<file path="config.mk">
export PLATFORM = asap7
export DESIGN_NAME = uart_rx
export DESIGN_NICKNAME = d
export VERILOG_FILES = /design/src/rtl/uart_pkg.sv /design/src/rtl/uart_sync.sv /design/src/rtl/uart_rx.sv
export SDC_FILE = /design/constraint.sdc
export NUM_CORES = 1
export LEC_CHECK = 0
export BUFFER_PORTS_ARGS = -buffer_cell BUFx2_ASAP7_75t_R
export CAP_MARGIN = 15
export CORE_ASPECT_RATIO = 1.1
export CORE_MARGIN = 1
export CORE_UTILIZATION = 64
export CORNER = WC
export CTS_CLUSTER_DIAMETER = 25
export DETAILED_ROUTE_END_ITERATION = 16
export GPL_TIMING_DRIVEN = 0
export PLACE_DENSITY = 0.86
export SYNTH_ARGS = -nofsm -noshare
export SYNTH_HDL_FRONTEND = slang
export SYNTH_SLANG_ARGS = --single-unit
</file>
<file path="constraint.sdc">
# times in ps, capacitances in fF
create_clock -name clk -period 675 [get_ports clk]
set_input_delay 33.75 -clock clk [delete_from_list [all_inputs] [get_ports clk]]
set_output_delay 33.75 -clock clk [all_outputs]
set_load 2 [all_outputs]
</file>
<file path="src/rtl/uart_pkg.sv">
// Shared UART definitions: receiver state encoding, parity and stop-bit
// mode constants, and the expected-parity helper used by the receiver.
package uart_pkg;

    // One-hot receiver states, matching the transmitter FSM encoding style
    typedef enum logic [5:0] {
        LINE_WAIT = 6'b000001,
        IDLE      = 6'b000010,
        START     = 6'b000100,
        DATA      = 6'b001000,
        PARITY    = 6'b010000,
        STOP      = 6'b100000
    } rx_state_t;

    localparam logic [1:0] PAR_NONE = 2'b00;
    localparam logic [1:0] PAR_ODD  = 2'b01;
    localparam logic [1:0] PAR_EVEN = 2'b11;

    localparam logic STOP_1 = 1'b0;
    localparam logic STOP_2 = 1'b1;

    // Parity bit a correct transmitter sends: XOR of the data for even
    // parity, its complement for odd parity
    function automatic logic expectedParity(input logic [7:0] data, input logic [1:0] mode);
        return (^data) ^ ~mode[1];
    endfunction

endpackage

</file>
<file path="src/rtl/uart_sync.sv">
// Multi-flop synchroniser for an asynchronous, idle-high input.
// Flops reset to 1 so a serial line reads idle straight out of reset.
module uart_sync #(
    parameter int STAGES = 2
) (
    input  logic clk,
    input  logic rstn,
    input  logic i_async,
    output logic o_sync
);

    logic [STAGES-1:0] r_stages;

    // Shift the raw input through the flop chain
    always_ff @(posedge clk or negedge rstn) begin
        if (!rstn) begin
            r_stages <= '1;
        end else begin
            r_stages <= {r_stages[STAGES-2:0], i_async};
        end
    end

    assign o_sync = r_stages[STAGES-1];

endmodule

</file>
<file path="src/rtl/uart_rx.sv">
// UART receiver: oversampled start/data/parity/stop decoding with break
// detection and a valid-ready output register with overrun reporting.
// Build option: define UART_RX_MAJORITY_EN to decide each bit by a 2-of-3
// vote around the bit centre instead of a single centre sample.
module uart_rx
    import uart_pkg::*;
#(
    parameter int OS_RATE     = 16,
    parameter int SYNC_STAGES = 2
) (
    input  logic       clk,
    input  logic       rstn,
    input  logic       i_os_tick,
    input  logic [1:0] i_parity_mode,
    input  logic       i_frame_mode,
    input  logic       i_rx,
    output logic [7:0] o_data,
    output logic       o_data_valid,
    input  logic       i_ready,
    output logic       o_parity_err,
    output logic       o_frame_err,
    output logic       o_break,
    output logic       o_overrun,
    output logic       o_busy
);

    localparam int CW = $clog2(OS_RATE);

    // With voting the decision lands one tick after the centre; START is
    // shifted by one tick, so every later bit window shifts with it and the
    // same OS_RATE-1 decision point in DATA/PARITY/STOP stays centre+1.
`ifdef UART_RX_MAJORITY_EN
    localparam int START_LAST = OS_RATE / 2;
`else
    localparam int START_LAST = OS_RATE / 2 - 1;
`endif

    localparam logic [CW-1:0] START_LAST_C = CW'(START_LAST);
    localparam logic [CW-1:0] BIT_LAST_C   = CW'(OS_RATE - 1);

    logic            w_rxS;
    rx_state_t       r_state;
    rx_state_t       w_nextState;
    logic [CW-1:0]   r_osCnt;
    logic [CW-1:0]   w_last;
    logic [2:0]      r_bitCnt;
    logic            r_stopCnt;
    logic [7:0]      r_shift;
    logic            r_parErr;
    logic            r_parBitZero;
    logic            r_frameErr;
    logic            r_stop1Zero;
    logic            w_decide;
    logic            w_sample;
    logic            w_frameDone;
    logic            w_isBreak;
    logic            w_firstStopZero;
    logic            w_frameErrFinal;

    logic [7:0]      r_dataOut;
    logic            r_validOut;
    logic            r_parErrOut;
    logic            r_frameErrOut;
    logic            r_breakOut;
    logic            r_overrunOut;

    uart_sync #(
        .STAGES (SYNC_STAGES)
    ) u_sync (
        .clk     (clk),
        .rstn    (rstn),
        .i_async (i_rx),
        .o_sync  (w_rxS)
    );

`ifdef UART_RX_MAJORITY_EN
    logic [1:0] r_hist;

    // Keep the two previous tick samples for the 2-of-3 vote
    always_ff @(posedge clk or negedge rstn) begin
        if (!rstn) begin
            r_hist <= 2'b11;
        end else if (i_os_tick) begin
            r_hist <= {r_hist[0], w_rxS};
        end
    end

    assign w_sample = (r_hist[1] & r_hist[0]) | (r_hist[1] & w_rxS) | (r_hist[0] & w_rxS);
`else
    assign w_sample = w_rxS;
`endif

    // Bit decision point and frame-level flags derived from the current sample
    always_comb begin
        w_last          = (r_state == START) ? START_LAST_C : BIT_LAST_C;
        w_decide        = i_os_tick && (r_osCnt == w_last) &&
                          (r_state inside {START, DATA, PARITY, STOP});
        w_firstStopZero = (r_stopCnt == 1'b0) ? ~w_sample : r_stop1Zero;
        w_isBreak       = (r_shift == 8'h00) && (!i_parity_mode[0] || r_parBitZero) &&
                          w_firstStopZero;
        w_frameErrFinal = r_frameErr | ~w_sample;
    end

    // Next-state logic; a break frame parks in LINE_WAIT until the line idles
    always_comb begin
        w_nextState = r_state;
        w_frameDone = 1'b0;
        case (r_state)
            LINE_WAIT: if (i_os_tick && w_rxS) w_nextState = IDLE;
            IDLE:      if (i_os_tick && !w_rxS) w_nextState = START;
            START:     if (w_decide) w_nextState = w_sample ? IDLE : DATA;
            DATA: begin
                if (w_decide && r_bitCnt == 3'd7) begin
                    w_nextState = i_parity_mode[0] ? PARITY : STOP;
                end
            end
            PARITY:    if (w_decide) w_nextState = STOP;
            STOP: begin
                if (w_decide && r_stopCnt == i_frame_mode) begin
                    w_frameDone = 1'b1;
                    w_nextState = w_isBreak ? LINE_WAIT : IDLE;
                end
            end
            default:   w_nextState = LINE_WAIT;
        endcase
    end

    // State register; reset aborts any partial frame
    always_ff @(posedge clk or negedge rstn) begin
        if (!rstn) begin
            r_state <= LINE_WAIT;
        end else begin
            r_state <= w_nextState;
        end
    end

    // Oversample counter, shift register and per-frame error tracking
    always_ff @(posedge clk or negedge rstn) begin
        if (!rstn) begin
            r_osCnt      <= '0;
            r_bitCnt     <= 3'd0;
            r_stopCnt    <= 1'b0;
            r_shift      <= 8'h00;
            r_parErr     <= 1'b0;
            r_parBitZero <= 1'b0;
            r_frameErr   <= 1'b0;
            r_stop1Zero  <= 1'b0;
        end else if (i_os_tick) begin
            if (w_nextState != r_state || r_osCnt == BIT_LAST_C) begin
                r_osCnt <= '0;
            end else begin
                r_osCnt <= r_osCnt + 1'b1;
            end
            if (w_decide) begin
                case (r_state)
                    START: begin
                        r_bitCnt     <= 3'd0;
                        r_stopCnt    <= 1'b0;
                        r_parErr     <= 1'b0;
                        r_parBitZero <= 1'b0;
                        r_frameErr   <= 1'b0;
                        r_stop1Zero  <= 1'b0;
                    end
                    DATA: begin
                        r_shift  <= {w_sample, r_shift[7:1]};
                        r_bitCnt <= r_bitCnt + 3'd1;
                    end
                    PARITY: begin
                        r_parErr     <= (w_sample != expectedParity(r_shift, i_parity_mode));
                        r_parBitZero <= ~w_sample;
                    end
                    STOP: begin
                        if (!w_sample) r_frameErr <= 1'b1;
                        if (r_stopCnt == 1'b0) r_stop1Zero <= ~w_sample;
                        r_stopCnt <= r_stopCnt + 1'b1;
                    end
                    default: ;
                endcase
            end
        end
    end

    // Output register: load on completion if free or being drained, else drop and flag overrun
    always_ff @(posedge clk or negedge rstn) begin
        if (!rstn) begin
            r_dataOut     <= 8'h00;
            r_validOut    <= 1'b0;
            r_parErrOut   <= 1'b0;
            r_frameErrOut <= 1'b0;
            r_breakOut    <= 1'b0;
            r_overrunOut  <= 1'b0;
        end else begin
            r_overrunOut <= 1'b0;
            if (w_frameDone) begin
                if (!r_validOut || i_ready) begin
                    r_validOut    <= 1'b1;
                    r_dataOut     <= w_isBreak ? 8'h00 : r_shift;
                    r_breakOut    <= w_isBreak;
                    r_frameErrOut <= w_isBreak | w_frameErrFinal;
                    r_parErrOut   <= w_isBreak ? 1'b0 : r_parErr;
                end else begin
                    r_overrunOut <= 1'b1;
                end
            end else if (r_validOut && i_ready) begin
                r_validOut <= 1'b0;
            end
        end
    end

    assign o_data       = r_dataOut;
    assign o_data_valid = r_validOut;
    assign o_parity_err = r_parErrOut;
    assign o_frame_err  = r_frameErrOut;
    assign o_break      = r_breakOut;
    assign o_overrun    = r_overrunOut;
    assign o_busy       = !(r_state inside {IDLE, LINE_WAIT});

endmodule

</file>
<file path="asap7_excerpts/config.mk">
# Some lines of asap7/config.mk
# The design's config.mk overrides what is set with ?=.
export DONT_USE_CELLS          = *x1p*_ASAP7* *xp*_ASAP7*
export DONT_USE_CELLS          += SDF* ICG*
export IO_PLACER_H             ?= M4
export IO_PLACER_V             ?= M5
export MIN_ROUTING_LAYER       ?= M2
export MIN_CLK_ROUTING_LAYER   ?= M4
export MAX_ROUTING_LAYER       ?= M7
</file>
<file path="asap7_excerpts/tech.lef">
# Some lines of asap7/lef/asap7_tech_1x_201209.lef
LAYER M1
  TYPE ROUTING ;
  DIRECTION VERTICAL ;
  PITCH 0.036 ;
  WIDTH 0.018 ;
END M1
LAYER M2
  TYPE ROUTING ;
  DIRECTION HORIZONTAL ;
  WIDTH 0.018 ;
  PITCH 0.045 0.036 ;
END M2
LAYER M3
  TYPE ROUTING ;
  DIRECTION VERTICAL ;
  PITCH 0.036 ;
  WIDTH 0.018 ;
END M3
LAYER M4
  TYPE ROUTING ;
  DIRECTION HORIZONTAL ;
  PITCH 0.048 ;
  WIDTH 0.024 ;
END M4
LAYER M5
  TYPE ROUTING ;
  DIRECTION VERTICAL ;
  PITCH 0.048 ;
  WIDTH 0.024 ;
END M5
LAYER M6
  TYPE ROUTING ;
  DIRECTION HORIZONTAL ;
  PITCH 0.064 ;
  WIDTH 0.032 ;
END M6
LAYER M7
  TYPE ROUTING ;
  DIRECTION VERTICAL ;
  PITCH 0.064 ;
  WIDTH 0.032 ;
  TYPE ROUTING ;
  DIRECTION VERTICAL ;
END M7
# Some lines of asap7/lef/asap7sc7p5t_28_R_1x_220121a.lef
SITE asap7sc7p5t
  CLASS CORE ;
  SIZE 0.054 BY 0.270 ;
END asap7sc7p5t
</file>
<file path="asap7_excerpts/setRC.tcl">
# Some lines of asap7/setRC.tcl
# Resistance in kohm and capacitance in fF, per um of wire. Final timing uses extracted values instead.
set_layer_rc -layer M2 -resistance 4.62311E-02 -capacitance 1.84542E-01
set_layer_rc -layer M3 -resistance 3.63251E-02 -capacitance 1.53955E-01
set_layer_rc -layer M4 -resistance 2.03083E-02 -capacitance 1.89434E-01
set_layer_rc -layer M5 -resistance 1.93005E-02 -capacitance 1.71593E-01
set_layer_rc -layer M6 -resistance 1.18619E-02 -capacitance 1.76146E-01
set_layer_rc -layer M7 -resistance 1.25311E-02 -capacitance 1.47030E-01
set_wire_rc -signal -resistance 3.23151E-02 -capacitance 1.73323E-01
set_wire_rc -clock -resistance 5.13971E-02 -capacitance 1.44549E-01
</file>
<file path="asap7_excerpts/cells.lib">
/* An excerpt, not the whole library; the values are those that the flow read. Cells: for some kinds
   of gate, the type with the most total area after synthesis of the first run. It also covers part
   of the worst setup path after layout of the first run. Some of that path's arcs have their delay
   table, with only the index points near the path's slews and loads. Where several tables fit an
   arc's edges, the slowest sets its delay; tables that set no delay on this path are left out.
   Units and nominal conditions, the same in each file, are given once. Other cells, attributes and
   tables are omitted. */
/* asap7/lib/NLDM/asap7sc7p5t_INVBUF_RVT_SS_nldm_220122.lib.gz */
library (asap7sc7p5t_INVBUF_RVT_SS_nldm_211120) {
  delay_model : table_lookup;
  capacitive_load_unit (1,ff);
  leakage_power_unit : "1pW";
  time_unit : "1ps";
  voltage_unit : "1V";
  nom_temperature : 100;
  nom_voltage : 0.63;
  operating_conditions (PVT_0P63V_100C) {
    process : 1;
    temperature : 100;
    voltage : 0.63;
  }
  lu_table_template (delay_template_7x7_x1) {
    variable_1 : input_net_transition;
    variable_2 : total_output_net_capacitance;
  }
  cell (BUFx4f_ASAP7_75t_R) {
    area : 0.11664;
    pin (Y) {
      direction : output;
      function : "A";
      timing () {
        related_pin : "A";
        timing_sense : positive_unate;
        timing_type : combinational;
        cell_fall (delay_template_7x7_x1) {
          index_1 ("20, 40, 80");
          index_2 ("5.76, 11.52");
          values ( \
            "36.0107, 43.8242", \
            "42.9951, 50.8029", \
            "53.7715, 61.8424" \
          );
        }
      }
    }
    pin (A) {
      direction : input;
      capacitance : 0.948612;
      rise_capacitance : 0.948612;
      fall_capacitance : 0.947817;
    }
  }
}
/* asap7/lib/NLDM/asap7sc7p5t_OA_RVT_SS_nldm_211120.lib.gz */
library (asap7sc7p5t_OA_RVT_SS_nldm_211120) {
  lu_table_template (delay_template_7x7_x1) {
    variable_1 : input_net_transition;
    variable_2 : total_output_net_capacitance;
  }
  cell (OA21x2_ASAP7_75t_R) {
    area : 0.10206;
    pin (Y) {
      direction : output;
      function : "(A1 * B) + (A2 * B)";
      timing () {
        related_pin : "B";
        timing_sense : positive_unate;
        timing_type : combinational;
        when : "(A1 * !A2)";
        cell_rise (delay_template_7x7_x1) {
          index_1 ("10, 20, 40, 80");
          index_2 ("1.44, 2.88");
          values ( \
            "32.7354, 38.5181", \
            "35.238, 41.0318", \
            "40.1875, 45.9779", \
            "48.4416, 54.4008" \
          );
        }
      }
    }
    pin (A1) {
      direction : input;
      capacitance : 0.513005;
      rise_capacitance : 0.508331;
      fall_capacitance : 0.513005;
    }
    pin (A2) {
      direction : input;
      capacitance : 0.542924;
      rise_capacitance : 0.542924;
      fall_capacitance : 0.542145;
    }
    pin (B) {
      direction : input;
      capacitance : 0.531608;
      rise_capacitance : 0.531608;
      fall_capacitance : 0.525547;
    }
  }
}
/* asap7/lib/NLDM/asap7sc7p5t_SEQ_RVT_SS_nldm_220123.lib */
library (asap7sc7p5t_SEQ_RVT_SS_nldm_220123) {
  lu_table_template (delay_template_7x7) {
    variable_1 : input_net_transition;
    variable_2 : total_output_net_capacitance;
  }
  cell (DFFASRHQNx1_ASAP7_75t_R) {
    area : 0.37908;
    leakage_power () {
      value : 4004.39;
    }
    pin (QN) {
      direction : output;
      function : "IQN";
      timing () {
        related_pin : "CLK";
        timing_sense : non_unate;
        timing_type : rising_edge;
        cell_rise (delay_template_7x7) {
          index_1 ("40, 80");
          index_2 ("2.88, 5.76");
          values ( \
            "109.524, 131.846", \
            "120.426, 142.748" \
          );
        }
      }
    }
    pin (CLK) {
      direction : input;
      capacitance : 0.433982;
      rise_capacitance : 0.433982;
      fall_capacitance : 0.433396;
    }
    pin (D) {
      direction : input;
      capacitance : 0.527811;
      rise_capacitance : 0.527811;
      fall_capacitance : 0.521693;
    }
    pin (RESETN) {
      direction : input;
      capacitance : 0.704025;
      rise_capacitance : 0.704025;
      fall_capacitance : 0.701066;
    }
    pin (SETN) {
      direction : input;
      capacitance : 1.02641;
      rise_capacitance : 1.02641;
      fall_capacitance : 1.0259;
    }
    ff (IQN,IQNN) {
      clear : "!SETN";
      clocked_on : "CLK";
      next_state : "!D";
      preset : "!RESETN";
    }
  }
}
/* asap7/lib/NLDM/asap7sc7p5t_SIMPLE_RVT_SS_nldm_211120.lib.gz */
library (asap7sc7p5t_SIMPLE_RVT_SS_nldm_211120) {
  lu_table_template (delay_template_7x7_x1) {
    variable_1 : input_net_transition;
    variable_2 : total_output_net_capacitance;
  }
  cell (AND3x1_ASAP7_75t_R) {
    area : 0.08748;
    pin (Y) {
      direction : output;
      function : "(A * B * C)";
      timing () {
        related_pin : "B";
        timing_sense : positive_unate;
        timing_type : combinational;
        cell_rise (delay_template_7x7_x1) {
          index_1 ("20, 40");
          index_2 ("0.72, 1.44, 2.88");
          values ( \
            "37.3614, 43.2361, 53.491", \
            "42.0792, 47.922, 58.1606" \
          );
        }
      }
    }
    pin (A) {
      direction : input;
      capacitance : 0.548668;
      rise_capacitance : 0.547046;
      fall_capacitance : 0.548668;
    }
    pin (B) {
      direction : input;
      capacitance : 0.511133;
      rise_capacitance : 0.511133;
      fall_capacitance : 0.501984;
    }
    pin (C) {
      direction : input;
      capacitance : 0.510343;
      rise_capacitance : 0.510343;
      fall_capacitance : 0.499426;
    }
  }
  cell (NAND2x1_ASAP7_75t_R) {
    area : 0.08748;
    leakage_power () {
      value : 1019.9;
    }
    pin (Y) {
      direction : output;
      function : "(!A) + (!B)";
      timing () {
        related_pin : "A";
        timing_sense : negative_unate;
        timing_type : combinational;
        cell_fall (delay_template_7x7_x1) {
          index_1 ("40, 80");
          index_2 ("0.72, 1.44, 2.88");
          values ( \
            "18.3263, 22.4295, 29.7093", \
            "23.3257, 28.7459, 37.6811" \
          );
        }
      }
    }
    pin (A) {
      direction : input;
      capacitance : 0.924899;
      rise_capacitance : 0.924899;
      fall_capacitance : 0.89242;
    }
    pin (B) {
      direction : input;
      capacitance : 0.924444;
      rise_capacitance : 0.924352;
      fall_capacitance : 0.924444;
    }
  }
  cell (XNOR2x2_ASAP7_75t_R) {
    area : 0.16038;
    leakage_power () {
      value : 3279.96;
    }
    pin (Y) {
      direction : output;
      function : "(A * B) + (!A * !B)";
    }
    pin (A) {
      direction : input;
      capacitance : 0.902191;
      rise_capacitance : 0.901377;
      fall_capacitance : 0.902191;
    }
    pin (B) {
      direction : input;
      capacitance : 0.858791;
      rise_capacitance : 0.858791;
      fall_capacitance : 0.773648;
    }
  }
}
</file>
# Cells and area after synthesis of the first run, for the excerpt's cell types
# synth_cells_by_type
cell_type	count	total_area_um2
DFFASRHQNx1	41	15.542
NAND2x1	20	1.750
XNOR2x2	10	1.604
AND3x1	15	1.312
OA21x2	12	1.225
BUFx4f	2	0.233
types not in the excerpt (27)	128	11.737
all cells	228	33.403

# Slew, load and delay along the final worst setup path of the first run
# Extracted parasitics: loads include the wires, and delays are computed at the effective capacitance, not at the whole load.
# layout_launch
path_kind	reg-to-reg
launch_clock_arrival_ps	77.8
# layout_path_arcs
cell_type	arc	edges	input_wire_delay_ps	in_slew_ps	fanout	load_cap_fF	cell_delay_ps
DFFASRHQNx1	CLK->QN	rise->rise	0.0	54.2	7	4.96	129.3
AND4x2	B->Y	rise->rise	0.3	93.5	4	3.90	81.6
AO31x2	A3->Y	rise->rise	0.7	46.0	3	2.00	40.7
AND3x1	B->Y	rise->rise	0.3	24.8	2	1.38	43.8
BUFx3	A->Y	rise->rise	0.1	30.5	10	8.36	46.6
NAND2x1	A->Y	rise->fall	0.4	47.1	2	2.10	26.9
BUFx4f	A->Y	fall->fall	0.1	34.4	10	9.85	45.8
NAND2x1	B->Y	fall->rise	1.0	34.2	1	0.61	20.6
OA21x2	B->Y	rise->rise	0.0	35.4	1	0.59	35.6
# layout_capture
t_arrival_ps	551.7
required_time_ps	729.2
path_slack_ps	177.4

==> qor_table.md, run 1 <==
| Group | Quantity | This run |
|:---|:---|:---|
| cts | CTS Sinks | 41 |
| placement | HPWL reported at the end of detailed placement | 400 um |
| sta | Period minus WS final | 498 ps |
| layout | Final core occ | 78.5% |
| placement | Quantity of I/O buffers inserted on ports | 21 |
| cts | Num CTS Buffers | 5 |
| detailed routing | Number of iterations in the first detailed-routing pass | 3 |
| layout | Summed area of non-filler cells in the final layout | 39.2 um2 |
| detailed routing | Vias per Instance | 6.15 |
| global route | Maximum number of pins on one net before global-route repair | 42 |
| critical path | Crit path required time | 729 ps |
| global route | Total track usage | 8.26% |
| pwr | Leakage power total | 418 nW |
| placement | Gpl congestion | 0.515 |
| global route | Global-route congestion overflow total | 0 |
| sta | Final setup vio count | 0 |
| cts | Clock latency of the later-clocked register in the worst-skew pair | 79 ps |
| sta | Slack of the critical path | 177 ps |
| worst hold path | Hold/Removal Path Class | in -> async |
| cts | H-tree levels | 2 |
| sta | Final clock skew | 8.56 ps |
| synth | Number of different library cells in the post-synthesis netlist | 33 |
| pwr | PwrDens | 2650 mW/mm2 |
| cts | Clk buf depth | 2 |
| die | Die Footprint | 85.1 um2 |
| detailed routing | Total wire length | 520 um |
| global route | Global-route wire length before repair | 890 um |
| placement | Worst setup slack before clock tree synthesis | 187 ps |
| synth | Sequential element share of the synthesized area | 46.5% |
| layout | Growth of design area from synthesis to finish | 17.5% |
| detailed routing | Total via count after detailed routing | 2,182 |
| run status | Outcome | complete, no violations |
| synth | Post-Synthesis Cells | 228 |
| die | Core area | 50.0 um2 |
| critical path | Type of element launching the critical path | flip-flop |
| layout | Fraction of layout instances using a drive strength above 1 | 30.6% |
| job | Number of max-capacitance violations reported | 0 |
| global route | Vias in the first global route | 2,022 |
| die | Initial cell density of the core | 66.8% |
| detailed routing | Drt drc | 0 |
| sta | Headroom to the max-slew limit | 13.4% |
| detailed routing | 1st-iter DRT viols | 28 |
| sta | RSZ-0062 raised after global routing | false |
| layout | Multi-input combinational cell area | 15.3 um2 |
| detailed routing | Drt wl/cell | 1.46 um |
| cts | TritonCTS clock tree | built |
| synth | Flops & latches, synth | 41 |
| synth | Mean post-synth cell area | 0.147 um2 |
| layout | Number of fillers in the final layout | 259 |
| critical path | Arrival time of data at the critical path endpoint | 552 ps |
| sta | Number of hold violations in the final report | 0 |
| cts | Clock-pin transition on the worst setup and hold timing paths | 54 ps |
| die | Horizontal extent of the die | 8.89 um |
| sta | Maximum clock frequency | 2.01 GHz |
| die | Row count | 27 |
| layout | Seq. cell area | 15.5 um2 |
| synth | Number of warnings issued by yosys | 1 |
| placement | Area after DPL | 38.3 um2 |
| cts | Clock tree root driver cell | BUFx2 |
| sta | Sum Neg Setup Slack | 0 ps |
| critical path | Endpoint type of the worst setup path | flip-flop |
| sta | Count of final max-slew check failures | 0 |
| critical path | Critical setup path kind | reg -> reg |
| layout | Post-layout net count | 308 |
| detailed routing | Detail Route Antenna Nets | 0 |
| sta | WHS | 4.57 ps |
| sta | Worst-Margin Slew | 277 ps |
| sta | Period utilization | 73.7% |
| cts | Post-CTS Setup Bufs | 0 |
| die | Die outline height | 9.58 um |
| pwr | Worst-case vdd ir drop | 791 uV |
| die | Top-Level Pins | 22 |
| synth | Cell area after technology mapping | 33.4 um2 |
| layout | Ant diodes | 0 |
| critical path | Maximum fanout encountered on the critical timing path | 10 |
## per-layer routing
layer | share of wire, % | vias to the layer above | GRT usage (%) | wire length [um]
M7 | 0 | - | 0 | 0
M6 | 0 | 0 | 0 | 0
M5 | 2.5 | 0 | 2.43 | 13
M4 | 9.4 | 12 | 2.45 | 49
M3 | 52 | 113 | 17.9 | 272
M2 | 36 | 1200 | 17.4 | 185
M1 | - | 857 | - | -
## sequential cells by signal (all words and copies together) (netlist names)
name	cells
o_frame_err	1
r_shift	8
o_data	8
r_state	6
o_parity_err	1
r_osCnt	4
r_bitCnt	3
r_parErr	1
o_overrun	1
u_sync.r_stages	2
o_data_valid	1
r_frameErr	1
r_stop1Zero	1
r_parBitZero	1
o_break	1
r_stopCnt	1
## power breakdown
part / switching, mW / internal, mW / total [mW] / leakage, nW
clock network: 0.0172 / 0.0115 / 0.0287 / 10.0
logic: 0.0150 / 0.0135 / 0.0289 / 313
registers: 0.00271 / 0.0435 / 0.0463 / 95.2
total: 0.0350 / 0.0685 / 0.104 / 418
## cells in the mapped netlist, drive strengths merged
cell | count | share of area, %
OA211 | 1 | 0.35
OR5 | 1 | 0.35
NAND3 | 3 | 1.4
AND4 | 13 | 4.1
OAI21 | 7 | 2.4
XNOR2 | 10 | 4.8
AO32 | 3 | 1.0
INV | 36 | 4.7
OA21 | 12 | 3.7
TIEHI | 1 | 0.13
AND5 | 1 | 0.35
OA31 | 1 | 0.65
OA22 | 1 | 0.44
AND2 | 12 | 3.1
OAI22 | 1 | 0.44
XOR2 | 3 | 1.4
BUF | 10 | 2.8
OR2 | 2 | 0.79
NAND2 | 21 | 5.7
AO222 | 1 | 0.52
AO31 | 2 | 1.4
OR3 | 2 | 0.52
NOR2 | 6 | 1.6
AND3 | 15 | 3.9
AOI21 | 11 | 3.8
AO21 | 11 | 2.9
DFFASRHQN | 41 | 47
## cell type report
class                   instances  area share, %
flip-flops and latches         41           39.6
repair buffers                 25           4.65
multi-input cells             140           39.0
inverters                      36           4.01
plain buffers                  10           2.42
tie cells                      41           4.57
clock buffers                   7           1.56
well taps                      54           4.01
clock inverters                 1          0.186
## placed cells by master (no fill, tap or decap), types with 2 or more instances in the layout
master       Yosys  layout
BUFx4f           2       2
BUFx3            4       4
OR3x1            2       2
OA21x2          12      12
INVx1           36      36
NAND2x1         20      20
DFFASRHQNx1     41      41
TIEHIx1          1      41
BUFx2            3      34
AO21x1          11      11
XOR2x2           3       3
XNOR2x2         10      10
AND4x2           3       3
NAND3x1          3       3
AOI21x1         11      11
AND3x1          15      15
AND4x1          10      10
AO32x1           3       3
OAI21x1          7       7
NOR2x1           6       6
AND2x2          12      12
AO31x2           2       2
## metrics by stage
stage          cells  power, mW
2_1_floorplan    268     0.0708
3_3_place_gp     343     0.0754
6_report         355      0.104
5_1_grt          355      0.108
4_1_cts          355      0.104
3_5_place_dp     343     0.0759
## worst max-delay path: stages (launching register included)
cell and delay, ps:
DFFASRHQNx1 129, AND4x2 82, AO31x2 41, AND3x1 44, BUFx3 47, NAND2x1 27, BUFx4f 46, NAND2x1 21
OA21x2 36
## worst paths after layout
check	startpoint	end	slack (ps)	cells past startpoint
min in group clk	i_ready	o_overrun$_DFF_PN0_	11	4
worst min register to register	u_sync.r_stages[0]$_DFF_PN1_	u_sync.r_stages[1]$_DFF_PN1_	69	1
worst min-delay path	rstn	r_osCnt[0]$_DFFE_PN0P_	5	1
worst max-delay path	r_state[3]$_DFF_PN0_	r_shift[7]$_DFFE_PN0P_	177	8
max in group asynchronous	rstn	r_state[0]$_DFF_PN1_	553	1
worst max register to register	r_state[3]$_DFF_PN0_	r_shift[7]$_DFFE_PN0P_	177	8
## cell families after synthesis
logic type	Yosys count	synth area share [%]
simple gates	76	21.9
compound gates	51	17.7
buf+inv	46	7.55
flops	41	46.5
xor+xnor	13	6.24
other cells	1	0.131
## repair_timing
action                                 in CTS  in global routing
endpoints found under the hold margin       3                  0
hold buffers                                4                  0
resized for setup                           0                  0
Note: power is estimated with default switching activity, not from simulation.
==> run 2: changes to the inputs <==
--- a/config.mk
+++ b/config.mk
@@ -9,12 +9,12 @@
 export CAP_MARGIN = 15
 export CORE_ASPECT_RATIO = 1.1
 export CORE_MARGIN = 1
-export CORE_UTILIZATION = 64
+export CORE_UTILIZATION = 60
 export CORNER = WC
 export CTS_CLUSTER_DIAMETER = 25
 export DETAILED_ROUTE_END_ITERATION = 16
 export GPL_TIMING_DRIVEN = 0
-export PLACE_DENSITY = 0.86
+export PLACE_DENSITY = 0.82
 export SYNTH_ARGS = -nofsm -noshare
 export SYNTH_HDL_FRONTEND = slang
 export SYNTH_SLANG_ARGS = --single-unit
==> constraint.sdc (replaced) <==
# times in ps, capacitances in fF
create_clock -name clk -period 472 [get_ports clk]
set_input_delay 23.6 -clock clk [delete_from_list [all_inputs] [get_ports clk]]
set_output_delay 23.6 -clock clk [all_outputs]
set_load 2 [all_outputs]
==> run 2 against run 1 <==
Effect of this change: the run now ends with negative setup slack unresolved; power is 46% higher; clock-buffer cell count stayed put; fmax is 5.4% higher; sequential share of layout area is 2.4 points lower; core utilization is 0.48 points lower; critical path depth is 1 lower; combinational power is 54% higher; non-clock buffer count is 26 higher; largest power group unchanged.
==> qor_table.md, run 2 (same netlist as run 1, synthesis figures left out) <==
| Group | Quantity | This run | Delta |
|:---|:---|:---|:---|
| run status | Outcome | complete, but fails checks |  |
| run status | Violated checks | negative setup slack |  |
| sta | Maximum clock frequency | 2.12 GHz | +5.4% |
| detailed routing | Vias per Instance | 6.05 | -1.6% |
| placement | Worst setup slack before clock tree synthesis | -15.2 ps | -203 ps |
| cts | Clk buf depth | 2 | unchanged |
| layout | Post-layout net count | 334 | +8.4% |
| critical path | Maximum fanout encountered on the critical timing path | 7 | -3 |
| die | Die Footprint | 89.5 um2 | +5.2% |
| pwr | PwrDens | 3640 mW/mm2 | +37% |
| worst hold path | Capture endpoint of the worst hold path | r_state[4]$_DFF_PN0_ |  |
| cts | Num CTS Buffers | 5 | unchanged |
| layout | Most used cells in the layout excluding fill and tap cells | 52 x BUFx2, 41 x DFFASRHQNx1, 41 x TIEHIx1, 36 x INVx1, 20 x NAND2x1 |  |
| layout | Most common cell after layout, fill and taps aside | BUFx2 |  |
| die | Horizontal extent of the die | 9.11 um | +2.5% |
| detailed routing | Wire length on M2 | 192 um | +3.8% |
| pwr | Post-layout power | 0.152 mW | +46% |
| critical path | Arrival time of data at the critical path endpoint | 520 ps | -32 ps |
| sta | Number of hold violations in the final report | 0 | unchanged |
| detailed routing | 1st-iter DRT viols | 42 | +50% |
| critical path | Crit path required time | 520 ps | -209 ps |
| sta | Count of final max-slew check failures | 0 | unchanged |
| sta | Period utilization | 100% | +26 points |
| sta | Period minus WS final | 472 ps | -25.4 ps |
| cts | Clock tree root driver cell | BUFx2 |  |
| global route | Global-route congestion overflow total | 0 | unchanged |
| critical path | Worst reg2reg startpoint | r_state[0]$_DFF_PN1_ |  |
| detailed routing | Total via count after detailed routing | 2,316 | +6.1% |
| die | Top-Level Pins | 22 | unchanged |
| sta | Slack of the critical path | -0.158 ps | -178 ps |
| global route | Maximum number of pins on one net before global-route repair | 42 | unchanged |
| critical path | Depth of the most critical reg-to-reg path | 7 | -1 |
| pwr | Worst-case vdd ir drop | 1080 uV | +36% |
| critical path | Critical setup path kind | reg -> reg |  |
| worst hold path | Hold Crit Start | i_parity_mode[0] |  |
| placement | Area after DPL | 38.3 um2 | +0.15% |
| worst hold path | Hold/Removal Path Class | in -> reg |  |
| cts | CTS Sinks | 41 | unchanged |
| layout | Non-Filler Instances | 383 | +7.9% |
| critical path | Endpoint type of the worst setup path | flip-flop |  |
| detailed routing | Detail Route Antenna Nets | 0 | unchanged |
| die | Core area | 53.5 um2 | +7.0% |
| sta | Headroom to the max-slew limit | 16.3% | +2.9 points |
| sta | Final setup vio count | 1 | +1 |
| worst hold path | Number of cells traversed by the worst hold path | 3 |  |
| placement | Gpl congestion | 0.537 | +4.1% |
| die | Row count | 28 | +3.7% |
| sta | Sum Neg Setup Slack | -0.158 ps | -0.158 ps |
| sta | Worst-Margin Slew | 268 ps | -9.20 ps |
| detailed routing | Drt drc | 0 | unchanged |
| cts | Clock-pin transition on the worst setup and hold timing paths | 53 ps | about the same |
| layout | Ant diodes | 0 | unchanged |
| die | Die outline height | 9.83 um | +2.6% |
| layout | Summed area of non-filler cells in the final layout | 41.7 um2 | +6.3% |
| detailed routing | Number of iterations in the first detailed-routing pass | 2 | -1 |
| pwr | Leakage power total | 496 nW | +19% |
| placement | Quantity of I/O buffers inserted on ports | 21 | unchanged |
| detailed routing | DR WL M3 | 316 um | +16% |
| detailed routing | Total wire length | 575 um | +11% |
| job | Number of max-capacitance violations reported | 0 | unchanged |
| layout | Fraction of layout instances using a drive strength above 1 | 37.3% | +6.7 points |
| cts | Clock latency of the later-clocked register in the worst-skew pair | 79 ps | about the same |
| critical path | Reg-to-Reg End | o_parity_err$_DFFE_PN0P_ |  |
| global route | Total track usage | 8.13% | -0.14 points |
| sta | RSZ-0062 raised after global routing | true |  |
| layout | Growth of design area from synthesis to finish | 24.9% |  |
| placement | HPWL reported at the end of detailed placement | 401 um | +0.30% |
| global route | Global-route wire length before repair | 931 um | +4.6% |
| sta | Final clock skew | 8.00 ps | -0.558 ps |
| detailed routing | Drt wl/cell | 1.50 um | +2.5% |
| detailed routing | M4 wire len | 57 um | +16% |
| die | Initial cell density of the core | 62.5% | -4.4 points |
| cts | H-tree levels | 2 | unchanged |
| layout | Number of fillers in the final layout | 268 | +3.5% |
| global route | Vias in the first global route | 2,157 | +6.7% |
| cts | TritonCTS clock tree | built |  |
| critical path | Type of element launching the critical path | flip-flop |  |
| critical path | Worst setup slack for register-to-register paths | -0.2 ps | -178 ps |
| placement | Cells after DPL | 345 | +0.58% |
[run 2: cell types whose count changed in the layout (fill, tap and decap cells not counted), moves of 2 or more]
cell and delta:
AND3x1 -3, BUFx6f +6, BUFx3 +2, AND3x2 +3, BUFx2 +18
[run 2: layer usage]
layer  track usage (%)  part of all wire, %  vias to the layer above
M6                   0                    0                        0
M4                2.19                  9.9                       13
M1                   -                    -                      909
M5                1.92                  1.4                        0
M2                17.4                   33                     1255
M3                17.9                   55                      139
M7                   0                    0                        -
[run 2: power breakdown]
part	internal [mW]	leakage (nW)	switching, mW
clock	0.0164	10.0	0.0250
sequential	0.0622	95.2	0.00348
combinational	0.0213	391	0.0228
total	0.100	496	0.0512
[run 2: through the flow]
| step | utilization [%] | hold slack [ps] |
|---|---|---|
| 5_1_grt | 78.0 | -0.521 |
| 4_1_cts | 75.0 | 0.490 |
| 3_3_place_gp | 71.6 | 30.5 |
| 6_report | 78.0 | 2.78 |
| 2_1_floorplan | - | -19.2 |
| 3_5_place_dp | 71.6 | 30.9 |
[run 2: repair_timing]
| action | in CTS | in global routing |
|---|---|---|
| pin swaps | 1 | 3 |
| hold endpoints to repair | 41 | 1 |
| endpoints found under the setup margin | 15 | 17 |
| resized for setup | 2 | 6 |
| hold buffers | 5 | 1 |
| setup buffers | 9 | 15 |
[run 2: critical path: stages, from the launching register on]
cell	delay, ps
DFFASRHQNx1	120
AND4x2	76
AO31x2	40
AND4x2	65
AND4x2	62
BUFx6f	36
NAND2x2	17
OAI22x1	22
[run 2: worst max-delay path by stage]
| stage | start | to | slack, ps | cells past startpoint |
|---|---|---|---|---|
| after global placement | r_state[3]$_DFF_PN0_ | r_shift[7]$_DFFE_PN0P_ | -10 | 8 |
| after global routing | r_state[0]$_DFF_PN1_ | o_parity_err$_DFFE_PN0P_ | -8 | 7 |
| final | r_state[0]$_DFF_PN1_ | o_parity_err$_DFFE_PN0P_ | -0.2 | 7 |
| after floorplan | r_state[3]$_DFF_PN0_ | r_shift[7]$_DFFE_PN0P_ | 12 | 8 |
| after CTS | r_state[0]$_DFF_PN1_ | o_parity_err$_DFFE_PN0P_ | 1 | 7 |
| after detailed placement | r_state[5]$_DFF_PN0_ | r_shift[7]$_DFFE_PN0P_ | -15 | 8 |
[run 2: area by class of cell]
class | count | area [um2] | area share, %
Clock inverter | 1 | 0.0729 | 0.175
Timing Repair Buffer | 51 | 4.01 | 9.61
Inverter | 36 | 1.57 | 3.77
Tie cell | 41 | 1.79 | 4.30
Clock buffer | 7 | 0.612 | 1.47
Tap cell | 56 | 1.63 | 3.91
Buffer | 10 | 1.12 | 2.69
Sequential cell | 41 | 15.5 | 37.3
Multi-Input combinational cell | 140 | 15.4 | 36.8
==> run 3: changes to the inputs <==
==> constraint.sdc (replaced) <==
# times in ps, capacitances in fF
create_clock -name clk -period 510 [get_ports clk]
set_input_delay 25.5 -clock clk [delete_from_list [all_inputs] [get_ports clk]]
set_output_delay 25.5 -clock clk [all_outputs]
set_load 2 [all_outputs]
==> run 3 against run 2 <==
Effect of this change: the flow now finishes without violations; global-route usage fell by 0.25 points; die area unchanged; hold slack better by 1.6 ps; clock-buffer cell count did not move; sequential share of layout area rose by 1.7 points; combinational power decreased by 14%; clock power shrank 8.9%; non-clock buffer count fell by 19; power shrank 9.5%; design area is 4.3% lower; first-iteration DRC count rose by 33%.
==> qor_table.md, run 3 (same netlist as run 1, synthesis figures left out) <==
| Group | Quantity | This run | Delta |
|:---|:---|:---|:---|
| global route | Global-route congestion overflow total | 0 | unchanged |
| pwr | PwrDens | 3440 mW/mm2 | -5.4% |
| layout | Most used cells in the layout excluding fill and tap cells | 41 x DFFASRHQNx1, 41 x TIEHIx1, 38 x BUFx2, 36 x INVx1, 20 x NAND2x1 |  |
| critical path | Endpoint type of the worst setup path | flip-flop |  |
| sta | Slack of the critical path | 24.7 ps | +24.9 ps |
| critical path | Critical path's largest stage delay | 97 ps | -23 ps |
| critical path | Reg-to-Reg End | r_shift[7]$_DFFE_PN0P_ |  |
| global route | Maximum number of pins on one net before global-route repair | 42 | unchanged |
| critical path | Slowest CP cell | DFFASRHQNx1 |  |
| worst hold path | Hold Crit Start | i_ready |  |
| sta | WHS | 4.42 ps | +1.65 ps |
| worst hold path | Capture endpoint of the worst hold path | o_overrun$_DFF_PN0_ |  |
| cts | Clk buf depth | 2 | unchanged |
| detailed routing | 1st-iter DRT viols | 56 | +33% |
| layout | Multi-input combinational cell area | 15.3 um2 | -0.38% |
| pwr | Proportion of power drawn by flip-flops and latches | 44.7% | +1.3 points |
| critical path | Sum of buffers and inverters on the critical path | 3 | +2 |
| critical path | Maximum fanout encountered on the critical timing path | 10 | +3 |
| die | Row count | 28 | unchanged |
| pwr | Internal power | 0.0908 mW | -9.2% |
| layout | Fraction of layout instances using a drive strength above 1 | 32.1% | -5.2 points |
| die | Initial cell density of the core | 62.5% | unchanged |
| die | Horizontal extent of the die | 9.11 um | unchanged |
| sta | Maximum clock frequency | 2.06 GHz | -2.7% |
| cts | Clock tree root driver cell | BUFx2 |  |
| worst hold path | Hold/Removal Path Class | in -> reg |  |
| critical path | Crit path required time | 562 ps | +42 ps |
| layout | Number of fillers in the final layout | 280 | +4.5% |
| global route | Global-route wire length before repair | 904 um | -2.9% |
| pwr | Leakage power total | 433 nW | -13% |
| critical path | Cell type with the highest occurrence count on the critical path | NAND2x1 |  |
| pwr | Fraction of power consumed by the clock network | 27.5% | +0.2 points |
| cts | Clock latency of the later-clocked register in the worst-skew pair | 78 ps | about the same |
| critical path | Critical setup path kind | reg -> reg |  |
| placement | HPWL reported at the end of detailed placement | 401 um | unchanged |
| pwr | Switch Pwr | 0.0460 mW | -10% |
| placement | Gpl congestion | 0.537 | unchanged |
| critical path | Type of element launching the critical path | flip-flop |  |
| layout | Growth of design area from synthesis to finish | 19.5% |  |
| detailed routing | Total via count after detailed routing | 2,204 | -4.8% |
| sta | Headroom to the max-slew limit | 16.3% | -0.025 points |
| sta | Period utilization | 95.2% | -4.9 points |
| sta | Final setup vio count | 0 | -1 |
| die | Core area | 53.5 um2 | unchanged |
| placement | Quantity of I/O buffers inserted on ports | 21 | unchanged |
| job | Number of max-capacitance violations reported | 0 | unchanged |
| sta | Sum Neg Setup Slack | 0 ps | +0.158 ps |
| layout | Ant diodes | 0 | unchanged |
| sta | Count of final max-slew check failures | 0 | unchanged |
| sta | Period minus WS final | 485 ps | +13.1 ps |
| detailed routing | Number of iterations in the first detailed-routing pass | 3 | +1 |
| sta | Final clock skew | 7.96 ps | -0.0420 ps |
| run status | Outcome | complete, no violations |  |
| detailed routing | Drt wl/cell | 1.48 um | -1.2% |
| worst hold path | Number of cells traversed by the worst hold path | 4 | +1 |
| layout | Seq. cell area | 15.5 um2 | unchanged |
| die | Die outline height | 9.83 um | unchanged |
| die | Die Footprint | 89.5 um2 | unchanged |
| detailed routing | Drt drc | 0 | unchanged |
| layout | Post-layout net count | 315 | -5.7% |
| detailed routing | Vias per Instance | 6.05 | +0.13% |
| pwr | Comb power frac | 27.8% | -1.5 points |
| sta | Number of hold violations in the final report | 0 | unchanged |
| critical path | Arrival time of data at the critical path endpoint | 537 ps | +17 ps |
| sta | Worst-Margin Slew | 268 ps | +0.0782 ps |
| cts | CTS Sinks | 41 | unchanged |
| global route | Total track usage | 7.87% | -0.25 points |
| critical path | Ordered cell list for the critical path | BUFx6f > AND4x2 > AO31x2 > AND3x1 > BUFx3 > NAND2x1 > BUFx4f > NAND2x1 > OA21x2 |  |
| cts | H-tree levels | 2 | unchanged |
| cts | Num CTS Buffers | 5 | unchanged |
| pwr | Worst-case vdd ir drop | 1010 uV | -6.1% |
| placement | Worst setup slack before clock tree synthesis | 22.8 ps | +38.0 ps |
| critical path | Worst reg2reg startpoint | r_state[5]$_DFF_PN0_ |  |
| critical path | Worst setup slack for register-to-register paths | 25 ps | +25 ps |
| layout | Final core occ | 74.6% | -3.4 points |
| global route | Vias in the first global route | 2,097 | -2.8% |
| critical path | Crit path max-delay family | simple AND/OR/NAND/NOR gates |  |
| pwr | Switching portion of total power | 33.5% | -0.23 points |
| cts | TritonCTS clock tree | built |  |
| detailed routing | Detail Route Antenna Nets | 0 | unchanged |
| sta | RSZ-0062 raised after global routing | false |  |
| die | Top-Level Pins | 22 | unchanged |
| detailed routing | Total wire length | 540 um | -6.1% |
| critical path | Depth of the most critical reg-to-reg path | 9 | +2 |
| cts | Clock-pin transition on the worst setup and hold timing paths | 52 ps | about the same |
[run 3: how the worst max path moves through the flow]
stage                                       from                      to  slack, ps  cells after the start
after floorplan             r_state[3]$_DFF_PN0_  r_shift[7]$_DFFE_PN0P_         50                      8
after global placement      r_state[3]$_DFF_PN0_  r_shift[7]$_DFFE_PN0P_         28                      8
after detailed placement    r_state[5]$_DFF_PN0_  r_shift[7]$_DFFE_PN0P_         23                      8
after CTS                   r_state[5]$_DFF_PN0_  r_shift[7]$_DFFE_PN0P_         14                      8
after global routing      r_osCnt[0]$_DFFE_PN0P_  r_shift[7]$_DFFE_PN0P_         12                      8
final                       r_state[5]$_DFF_PN0_  r_shift[7]$_DFFE_PN0P_         25                      9
[run 3: final cells by class]
type                            count  share of cell area (%)
Buffer                             10                    2.37
Clock buffer                        7                    1.53
Clock inverter                      1                   0.183
Inverter                           36                    3.95
Multi-Input combinational cell    140                    38.3
Sequential cell                    41                    38.9
Tap cell                           56                    4.09
Tie cell                           41                    4.49
Timing Repair Buffer               32                    6.10
[run 3: through the flow]
| stage | area (um2) | power (mW) | cells |
|---|---|---|---|
| 5_1_grt | 39.9 | 0.141 | 364 |
| 4_1_cts | 39.4 | 0.138 | 358 |
| 6_report | 39.9 | 0.137 | 364 |
| 3_5_place_dp | 38.3 | 0.100 | 345 |
| 3_3_place_gp | 38.3 | 0.0997 | 345 |
| 2_1_floorplan | 35.2 | 0.0936 | 268 |
[run 3: metal layers]
metal | vias to the layer above | GRT usage [%] | routed length, um
M1 | 871 | - | -
M2 | 1190 | 17.0 | 186
M3 | 127 | 16.9 | 291
M4 | 16 | 2.38 | 52
M5 | 0 | 1.92 | 10
M6 | 0 | 0 | 0
M7 | - | 0 | 0
[run 3: power by group through the flow]
stage	sequential (mW)	combinational [mW]	clock [mW]
floorplan	0.0625	0.0311	0
global placement	0.0630	0.0367	0
CTS	0.0613	0.0378	0.0386
detailed placement	0.0631	0.0371	0
finish	0.0613	0.0382	0.0377
global route	0.0617	0.0398	0.0399
[run 3: timing repair]
action,4_1_cts,5_1_grt
setup endpoints to repair,0,1
gates resized for setup,0,0
hold buffers,5,0
setup buffers,0,6
hold endpoints to repair,38,0
[run 3: worst min-delay path, delay by kind of cell]
family / cells / cell delay (ps)
simple gates: 2 / 46
buf+inv: 2 / 42
